$ cat config.mk
export PLATFORM = asap7
export DESIGN_NAME = stateful_cfg_arbiter_flat
export DESIGN_NICKNAME = d
export VERILOG_FILES = /design/src/rtl/stateful_cfg_arbiter_if.sv /design/src/rtl/stateful_cfg_arbiter.sv /design/src/flat_wrapper.sv
export SDC_FILE = /design/constraint.sdc
export NUM_CORES = 2
export LEC_CHECK = 0
export ABC_AREA = 1
export BUFFER_PORTS_ARGS = -buffer_cell BUFx2_ASAP7_75t_R
export CAP_MARGIN = 20
export CORE_MARGIN = 0.75
export CORE_UTILIZATION = 55
export CORNER = TC
export CTS_CLUSTER_DIAMETER = 40
export DETAILED_ROUTE_END_ITERATION = 10
export PLACE_DENSITY_LB_ADDON = 0.12
export SLEW_MARGIN = 30
export SYNTH_ARGS = -nofsm -noshare
export SYNTH_HDL_FRONTEND = slang
export SYNTH_SLANG_ARGS = --single-unit
$ cat constraint.sdc
# times in ps, capacitances in fF
create_clock -name clk -period 460 [get_ports clk]
set_input_delay 23 -clock clk [delete_from_list [all_inputs] [get_ports clk]]
set_output_delay 23 -clock clk [all_outputs]
set_load 1 [all_outputs]
$ cat src/rtl/stateful_cfg_arbiter_if.sv
// stateful_cfg_arbiter_if: packet stream and control-plane config port bundle for stateful_cfg_arbiter.
interface stateful_cfg_arbiter_if #(
    parameter int IDX_W = 4
);
    logic             pkt_vld_in;
    logic [511:0]     pkt_data_in;
    logic             pkt_vld_out;
    logic [511:0]     pkt_data_out;
    logic [15:0]      action_out;
    logic [7:0]       state_out;
    logic             cfg_req;
    logic             cfg_wr;
    logic [IDX_W-1:0] cfg_addr;
    logic [31:0]      cfg_wdata;
    logic             cfg_ack;
    logic [31:0]      cfg_rdata;
    modport master (
        output pkt_vld_in, pkt_data_in, cfg_req, cfg_wr, cfg_addr, cfg_wdata,
        input  pkt_vld_out, pkt_data_out, action_out, state_out, cfg_ack, cfg_rdata
    );
    modport slave (
        input  pkt_vld_in, pkt_data_in, cfg_req, cfg_wr, cfg_addr, cfg_wdata,
        output pkt_vld_out, pkt_data_out, action_out, state_out, cfg_ack, cfg_rdata
    );
endinterface

$ cat src/rtl/stateful_cfg_arbiter.sv
// stateful_cfg_arbiter: per-flow state table shared by a 2-stage packet read-modify-write pipeline
// and a bubble-only config port. Option macro STATEFUL_CFG_CLR_ON_RD_EN makes config reads clear state.
module stateful_cfg_arbiter #(
    parameter int IDX_W   = 4,
    parameter int KEY_LSB = 0
) (
    input logic                   clk,
    input logic                   reset,
    stateful_cfg_arbiter_if.slave bus
);
    localparam int DEPTH = 2 ** IDX_W;
    typedef enum logic [1:0] {IDLE, WAIT, ACCESS, ACK} state_e;
    state_e           st_q, st_d;
    logic             skip_q, skip_d;
    logic             cfg_wr_q, cfg_wr_d;
    logic [IDX_W-1:0] cfg_addr_q, cfg_addr_d;
    logic [31:0]      cfg_wdata_q, cfg_wdata_d;
    logic [31:0]      cfg_rdata_q, cfg_rdata_d;
    logic [31:0]      tbl_q [DEPTH];
    logic [31:0]      tbl_d [DEPTH];
    logic             s0_vld_q, s0_vld_d;
    logic [511:0]     s0_data_q, s0_data_d;
    logic [IDX_W-1:0] s0_idx_q, s0_idx_d;
    logic [31:0]      s0_ent_q, s0_ent_d;
    logic             vld_out_q, vld_out_d;
    logic [511:0]     data_out_q, data_out_d;
    logic [15:0]      act_out_q, act_out_d;
    logic [7:0]       st_out_q, st_out_d;
    logic [7:0]       new_state;
    logic [IDX_W-1:0] pkt_idx;
    logic             slot_free;
    always_comb begin
        new_state = (s0_ent_q[31:24] == 8'hFF) ? 8'hFF : s0_ent_q[31:24] + 8'd1;
        pkt_idx   = bus.pkt_data_in[KEY_LSB +: IDX_W];
        slot_free = !bus.pkt_vld_in && !s0_vld_q;
        tbl_d     = tbl_q;
        if (s0_vld_q)
            tbl_d[s0_idx_q] = {new_state, s0_ent_q[23:0]};
        if (st_q == ACCESS && cfg_wr_q)
            tbl_d[cfg_addr_q] = cfg_wdata_q;
`ifdef STATEFUL_CFG_CLR_ON_RD_EN
        if (st_q == ACCESS && !cfg_wr_q)
            tbl_d[cfg_addr_q] = {8'h00, tbl_q[cfg_addr_q][23:0]};
`endif
        // S0 reads the post-write table so same-cycle write-backs and config accesses are forwarded
        s0_vld_d    = bus.pkt_vld_in;
        s0_data_d   = bus.pkt_data_in;
        s0_idx_d    = pkt_idx;
        s0_ent_d    = tbl_d[pkt_idx];
        vld_out_d   = s0_vld_q;
        data_out_d  = s0_vld_q ? s0_data_q : '0;
        act_out_d   = (s0_vld_q && new_state >= s0_ent_q[23:16]) ? s0_ent_q[15:0] : '0;
        st_out_d    = s0_vld_q ? new_state : '0;
        st_d        = st_q;
        skip_d      = (st_q == ACK);
        cfg_wr_d    = cfg_wr_q;
        cfg_addr_d  = cfg_addr_q;
        cfg_wdata_d = cfg_wdata_q;
        cfg_rdata_d = (st_q == ACCESS && !cfg_wr_q) ? tbl_q[cfg_addr_q] : cfg_rdata_q;
        unique case (st_q)
            IDLE: begin
                if (bus.cfg_req && !skip_q) begin
                    st_d        = WAIT;
                    cfg_wr_d    = bus.cfg_wr;
                    cfg_addr_d  = bus.cfg_addr;
                    cfg_wdata_d = bus.cfg_wdata;
                end
            end
            WAIT:    st_d = slot_free ? ACCESS : WAIT;
            ACCESS:  st_d = ACK;
            default: st_d = IDLE;
        endcase
    end
    always_ff @(posedge clk or negedge reset) begin
        if (!reset) begin
            st_q        <= IDLE;
            skip_q      <= 1'b0;
            cfg_wr_q    <= 1'b0;
            cfg_addr_q  <= '0;
            cfg_wdata_q <= '0;
            cfg_rdata_q <= '0;
            for (int i = 0; i < DEPTH; i++) tbl_q[i] <= '0;
            s0_vld_q    <= 1'b0;
            s0_data_q   <= '0;
            s0_idx_q    <= '0;
            s0_ent_q    <= '0;
            vld_out_q   <= 1'b0;
            data_out_q  <= '0;
            act_out_q   <= '0;
            st_out_q    <= '0;
        end else begin
            st_q        <= st_d;
            skip_q      <= skip_d;
            cfg_wr_q    <= cfg_wr_d;
            cfg_addr_q  <= cfg_addr_d;
            cfg_wdata_q <= cfg_wdata_d;
            cfg_rdata_q <= cfg_rdata_d;
            tbl_q       <= tbl_d;
            s0_vld_q    <= s0_vld_d;
            s0_data_q   <= s0_data_d;
            s0_idx_q    <= s0_idx_d;
            s0_ent_q    <= s0_ent_d;
            vld_out_q   <= vld_out_d;
            data_out_q  <= data_out_d;
            act_out_q   <= act_out_d;
            st_out_q    <= st_out_d;
        end
    end
    assign bus.pkt_vld_out  = vld_out_q;
    assign bus.pkt_data_out = data_out_q;
    assign bus.action_out   = act_out_q;
    assign bus.state_out    = st_out_q;
    assign bus.cfg_ack      = (st_q == ACK);
    assign bus.cfg_rdata    = cfg_rdata_q;
endmodule

$ cat src/flat_wrapper.sv
// flat-port wrapper written by rule: the top's interface ports become plain ports
module stateful_cfg_arbiter_flat 
#(
    parameter int IDX_W   = 4,
    parameter int KEY_LSB = 0
)
  (clk, reset, bus_pkt_vld_in, bus_pkt_data_in, bus_cfg_req, bus_cfg_wr, bus_cfg_addr, bus_cfg_wdata, bus_pkt_vld_out, bus_pkt_data_out, bus_action_out, bus_state_out, bus_cfg_ack, bus_cfg_rdata);
  stateful_cfg_arbiter_if #(.IDX_W(IDX_W)) bus_i ();
  input logic clk;
  input logic reset;
  input wire logic [$bits(bus_i.pkt_vld_in)-1:0] bus_pkt_vld_in;
  input wire logic [$bits(bus_i.pkt_data_in)-1:0] bus_pkt_data_in;
  input wire logic [$bits(bus_i.cfg_req)-1:0] bus_cfg_req;
  input wire logic [$bits(bus_i.cfg_wr)-1:0] bus_cfg_wr;
  input wire logic [$bits(bus_i.cfg_addr)-1:0] bus_cfg_addr;
  input wire logic [$bits(bus_i.cfg_wdata)-1:0] bus_cfg_wdata;
  output wire logic [$bits(bus_i.pkt_vld_out)-1:0] bus_pkt_vld_out;
  output wire logic [$bits(bus_i.pkt_data_out)-1:0] bus_pkt_data_out;
  output wire logic [$bits(bus_i.action_out)-1:0] bus_action_out;
  output wire logic [$bits(bus_i.state_out)-1:0] bus_state_out;
  output wire logic [$bits(bus_i.cfg_ack)-1:0] bus_cfg_ack;
  output wire logic [$bits(bus_i.cfg_rdata)-1:0] bus_cfg_rdata;
  assign bus_i.pkt_vld_in = bus_pkt_vld_in;
  assign bus_i.pkt_data_in = bus_pkt_data_in;
  assign bus_i.cfg_req = bus_cfg_req;
  assign bus_i.cfg_wr = bus_cfg_wr;
  assign bus_i.cfg_addr = bus_cfg_addr;
  assign bus_i.cfg_wdata = bus_cfg_wdata;
  assign bus_pkt_vld_out = bus_i.pkt_vld_out;
  assign bus_pkt_data_out = bus_i.pkt_data_out;
  assign bus_action_out = bus_i.action_out;
  assign bus_state_out = bus_i.state_out;
  assign bus_cfg_ack = bus_i.cfg_ack;
  assign bus_cfg_rdata = bus_i.cfg_rdata;
  stateful_cfg_arbiter #(.IDX_W(IDX_W), .KEY_LSB(KEY_LSB)) u_core (.clk(clk), .reset(reset), .bus(bus_i));
endmodule
After elaboration in Yosys (flattened, before gate mapping):

Index checks and enable logic that the tools add are counted.
Widths: inputs -> output; s select.

* bits in registers: 1670
* bits of input ports: 553
* output and inout bits: 570
* word-level logic and storage cells: 79

* add/subtract/negate cells: 1
* $lt $le $gt $ge: 6
* equality and inequality tests: 5
* mux-type cells: 21
* bitwise gates (word level): 3
* reduce and logical (&&, ||, !) cells: 13

Operators by type and width (count)
* $mux 512: 3
* $bwmux 512: 2
* $bmux 32 s4: 2
* $demux 32 s4: 2
* $mux 32: 6
* $mux 16: 1
* $mux 8: 2
* $ge 5x5->1 const B: 3
* $not 4->5: 3
* $lt 5x1->1 const B: 2
* $add 8x1->8 const B: 1
* $eq 8x8->1 const B: 1
* $ge 8x8->1: 1
* $logic_and 1x1->1: 7
* $pmux 2 s3: 1
* $eq 2x2->1 const B: 2
* $logic_not 1->1: 4
* $mux 2: 2
* $eq 2x1->1 const B: 1
* $logic_not 2->1: 1
* $ne 2x1->1 const B: 1
* $reduce_and 2->1: 1

Depth between registers and ports, before layout:

* depth after elaboration: 12
* gate-level depth with buffers: 15

Least setup slack after synthesis:

No wires, ideal clock.

* kind: reg2reg
* start: register u_core.s0_ent_q[28]
* end: register u_core.act_out_q[8], in the netlist u_core.bus.action_out[8]
* setup time: 22.9 ps
* arrival: 372.5 ps
* required time: 437.1 ps
* setup slack: 64.6 ps
* cell stages (with the launch flop): 13
* path buffers: 1
* period minus slack after synthesis: 395.4 ps
* cell sequence: DFFASRHQNx1 > NOR2x2 > NAND2x2 > INVx2 > NAND2x2 > OAI21x1 > NAND2x2 > AND4x2 > NAND2x1 > NOR2x1 > OAI21x1 > BUFx12f > NOR2x2

* cells in the longest elaborated chain, start to end: 5
* elaborated cells on any way between the ends: 6
* those cells by class: 1 x add/sub; 1 x order compare; 1 x eq/ne; 2 x mux; 1 x reduce/logical

RTL lines
* start: declaration: RTL line stateful_cfg_arbiter.sv:24 `logic [31:0] s0_ent_q, s0_ent_d;`
* start signal: assignment: RTL line stateful_cfg_arbiter.sv:102 `s0_ent_q <= s0_ent_d;`
* $add 8x1->8 or $eq 8x8->1 (tied branches): RTL line stateful_cfg_arbiter.sv:33 `new_state = (s0_ent_q[31:24] == 8'hFF) ? 8'hFF : s0_ent_q[31:24] + 8'd1;`
* $mux 8 *: RTL line stateful_cfg_arbiter.sv:33
* $ge 8x8->1 *: RTL line stateful_cfg_arbiter.sv:52 `act_out_d = (s0_vld_q && new_state >= s0_ent_q[23:16]) ? s0_ent_q[15:0] : '0;`
* $logic_and 1x1->1 *: RTL line stateful_cfg_arbiter.sv:52
* $mux 16 *: RTL line stateful_cfg_arbiter.sv:52
* via u_core.act_out_d[8]: RTL line stateful_cfg_arbiter.sv:27 `logic [15:0] act_out_q, act_out_d;`
* end signal: assignment: RTL line stateful_cfg_arbiter.sv:105 `act_out_q <= act_out_d;`
* end: declaration: RTL line stateful_cfg_arbiter.sv:27

Mark *: on every way through the listed nets, which the timed path passes. The rest lies on a longest branch.
A chain may end at the register's enable or synchronous reset.

Final worst setup path:

* start: register u_core.cfg_addr_q[0]
* end: register u_core.cfg_rdata_q[16], in the netlist u_core.bus.cfg_rdata[16]

* cells in the longest elaborated chain, start to end: 4

RTL lines
* start: declaration: RTL line stateful_cfg_arbiter.sv:16 `logic [IDX_W-1:0] cfg_addr_q, cfg_addr_d;`
* start signal: assignment: RTL line stateful_cfg_arbiter.sv:95 `cfg_addr_q <= cfg_addr_d;`
* $not 4->5 (not written as such): RTL line stateful_cfg_arbiter.sv:59 `cfg_rdata_d = (st_q == ACCESS && !cfg_wr_q) ? tbl_q[cfg_addr_q] : cfg_rdata_q;`
* $bmux 32 s4: RTL line stateful_cfg_arbiter.sv:59
* $mux 32 (not written as such) (2 in a row): RTL line stateful_cfg_arbiter.sv:59
* end signal: assignment: RTL line stateful_cfg_arbiter.sv:97 `cfg_rdata_q <= cfg_rdata_d;`
* end: declaration: RTL line stateful_cfg_arbiter.sv:18 `logic [31:0] cfg_rdata_q, cfg_rdata_d;`

Every way passes these cells. The select of a mux whose other input is x is not followed.

==> results by group <==
Clocking
  – Clk Latency, worst-skew pair: 110 ps
  – Post-CTS sizing: 0
  – Clk buf depth: 3
  – Clock transition at the registers of the reported paths: 17 ps
  – Num Clock Sinks: 1,666
  – Htree depth: 3
  – Root buf cell: BUFx16f
  – CTS buffer count: 90
  – TritonCTS clock tree: built

Worst setup path
  – CP max FO: 106
  – Critical Path RT: 552 ps
  – CP Cell Sequence: NAND2x2 -> BUFx10 -> BUFx3 -> OAI22x1 -> AO221x1 -> AOI22x1 -> AND3x1 -> AOI21x1
  – Critical Path End Type: flop
  – Largest delay share family, worst path: buffers and inverters
  – Slowest CP cell: DFFASRHQNx1
  – Critical path buffers and inverters: 2
  – R2R cell count: 8
  – CP peak stage delay: 93 ps
  – Crit path DAT: 588 ps
  – CP startpoint kind: flop
  – Setup CP Type: flop to flop
  – Critical Path Stages: 8

Timing
  – Clock Skews: 17.3 ps
  – Post-route minimum period: 496 ps
  – Hold Slack: 5.93 ps
  – Setup-failing EPs final: 7
  – Final Hold Viols: 0
  – Maximum clock frequency: 2020 MHz
  – Max Slew Vio Count: 18
  – Setup ws final: -35.5 ps
  – Worst-margin pin slew: 346 ps
  – Tcrit/Tclk final: 108%
  – Slew headroom: -8.26%

Yosys
  – Share of the synthesized area in the top cell type: 54.5%
  – Most area-consuming cells after synthesis: DFFASRHQNx1, NOR2x1, OAI21x1, NAND2x1, AOI21x1
  – Ys flop type: DFFASRHQNx1
  – Yosys warns: 1
  – Cell taking the most area after synthesis: DFFASRHQNx1
  – Distinct cells, synth: 41
  – Synthesized area: 0.00116 sq mm
  – Synth Register Bits: 1,666
  – Post-synth top cells: DFFASRHQNx1, INVx1, NOR2x1
  – Count leader, synth: DFFASRHQNx1
  – Sequential share of the synthesized area: 54.5%
  – Average cell area after synthesis: 0.154 sq um
  – FFs w/ async S/R, synth: 100%
  – Mapped Cells: 7,535

Detailed routing
  – Via count: 113,000
  – Initial DRC count: 4,131
  – Via density: 8.12
  – Remaining DRCs: 0
  – DR pass1 iterations: 6
  – Post-Route WL: 52,300 microns
  – Routed Antenna Nets: 0
  – Wire length per cell: 3.75 microns

Placed design
  – Routability cong.: 0.640
  – Placed insts: 10,600
  – Instance area at placement: 0.00133 sq mm
  – Post-DP HPWL: 25,700 microns
  – Place WS: 35.0 ps
  – IO buf count: 1,122

Power
  – IR drop worst, VDD: 7.59 mV
  – P per Cell Area: 9670 mW/mm^2
  – Leak: 1110 nW
  – Power, Total: 15.6 mW

Layout
  – Layout area overhead: 39.2%
  – Fin nets: 14,000
  – Share of cells above drive strength 1: 39.3%
  – Antenna Cells: 0
  – Post-route cell area: 0.00161 sq mm
  – Fin cells: 13,900

GRT
  – First-pass GRT wire length: 61,700 microns
  – Tot GR Track Use: 23.2%
  – GR Overflow Total: 0
  – Largest net degree at the start of global routing: 109
  – Vias in the first global route: 88,200

Die
  – Row count: 169
  – Die ar.: 0.00225 sq mm
  – Die height: 47.4 microns
  – Core area: 0.00209 sq mm
  – Die width: 47.4 microns
  – Initial Util: 55.4%
  – Ports: 1,123

Worst hold path
  – Type of the most critical hold path: input port to flop
  – Hold Crit Depth: 6

Outcome
  – Status: complete, but fails checks
  – Failing checks: max-slew violations, negative setup slack

Job
  – MaxCap Viol Count: 0
[final cells by class]
cell class | count | area [sq um]
Tie cell | 1666 | 72.9
Tap cell | 423 | 12.3
Multi-Input combinational cell | 4231 | 437
Sequential cell | 1666 | 632
Inverter | 1102 | 48.7
Timing Repair Buffer | 4690 | 359
Clock buffer | 126 | 44.1
Fill cell | 7653 | 479
Clock inverter | 43 | 7.03
[layout by cell type, fill, tap and decap left out, types with 24 or more instances in the layout]
| master | Yosys | final |
|---|---|---|
| BUFx3 | 58 | 239 |
| AO22x1 | 48 | 48 |
| NAND2x1 | 802 | 802 |
| TIEHIx1 | 1 | 1666 |
| DFFASRHQNx1 | 1666 | 1666 |
| OAI21x1 | 621 | 621 |
| OAI22x1 | 151 | 151 |
| NOR2x1 | 955 | 955 |
| AOI21x1 | 508 | 508 |
| OR3x1 | 29 | 29 |
| AO221x1 | 81 | 81 |
| BUFx2 | 444 | 4327 |
| AO21x1 | 424 | 424 |
| BUFx24 | 0 | 92 |
| AOI22x1 | 74 | 74 |
| BUFx10 | 0 | 28 |
| AOI211x1 | 72 | 72 |
| OA21x2 | 138 | 138 |
| AND2x2 | 220 | 220 |
| OA22x2 | 24 | 24 |
| BUFx6f | 7 | 103 |
| INVx1 | 1086 | 1078 |
[cells by family after synthesis]
| group | share of synthesized area, % |
|---|---|
| xor gates and xnor gates | 0.0843 |
| and+or+nand+nor | 16.0 |
| adders and majority gates | 0.0252 |
| DFF | 54.5 |
| AOI/OAI and AO/OA | 21.6 |
| other | 0.00378 |
| buffers and inverters | 7.77 |
[power by group]
group,switching (mW),leakage [nW],internal [mW]
clock,1.77,77.4,2.20
combinational,3.73,751,2.53
sequential,0.631,286,4.72
total,6.14,1110,9.45
[flip-flops by register name (all words and copies together), names as in the netlist]
signal,count
u_core.bus.action_out,16
u_core.bus.cfg_rdata,32
u_core.bus.pkt_data_out,512
u_core.bus.pkt_vld_out,1
u_core.bus.state_out,8
u_core.cfg_addr_q,4
u_core.cfg_wdata_q,32
u_core.cfg_wr_q,1
u_core.s0_data_q,512
u_core.s0_ent_q,32
u_core.s0_vld_q,1
u_core.skip_q,1
u_core.st_q,2
u_core.tbl_q,512
[stage by stage]
step	TNS, ps	utilization, %
6_report	-140	77.1
4_1_cts	0	73.3
3_5_place_dp	0	63.4
5_1_grt	-105	77.1
2_1_floorplan	0	-
3_3_place_gp	0	63.3
[per-layer routing]
layer / wire [microns] / global-route usage [%] / vias to the layer above
M1: - / - / 33900
M2: 12100 / 47.8 / 58600
M3: 24100 / 46.6 / 17700
M4: 11400 / 12.3 / 2749
M5: 4200 / 8.23 / 321
M6: 374 / 0.266 / 54
M7: 152 / 0 / -
[worst register-to-register path, stage delays in order, from the launching register on]
cell         delay, ps
DFFASRHQNx1         93
NAND2x2             43
BUFx10              59
BUFx3              164
OAI22x1             22
AO221x1             38
AOI22x1             19
AND3x1              35
AOI21x1             12
[path summary, 6_finish.rpt]
path | startpoint | end | slack (ps)
max in group asynchronous | reset | u_core.bus.pkt_data_out[93] | 258
min in group asynchronous | reset | u_core.s0_data_q[179] | 19
hold reg to reg | u_core.s0_data_q[142] | u_core.bus.pkt_data_out[142] | 41
setup reg to reg | u_core.cfg_addr_q[0] | u_core.bus.cfg_rdata[16] | -36
setup / recovery | u_core.cfg_addr_q[0] | u_core.bus.cfg_rdata[16] | -36
hold / removal | bus_pkt_data_in[148] | u_core.s0_data_q[148] | 6
[what timing repair did]
action                                 in CTS  in global routing
hold buffers                             2149               1050
setup buffers                               0                  0
endpoints found under the hold margin     991                291
(Power assumes the default switching activity.)
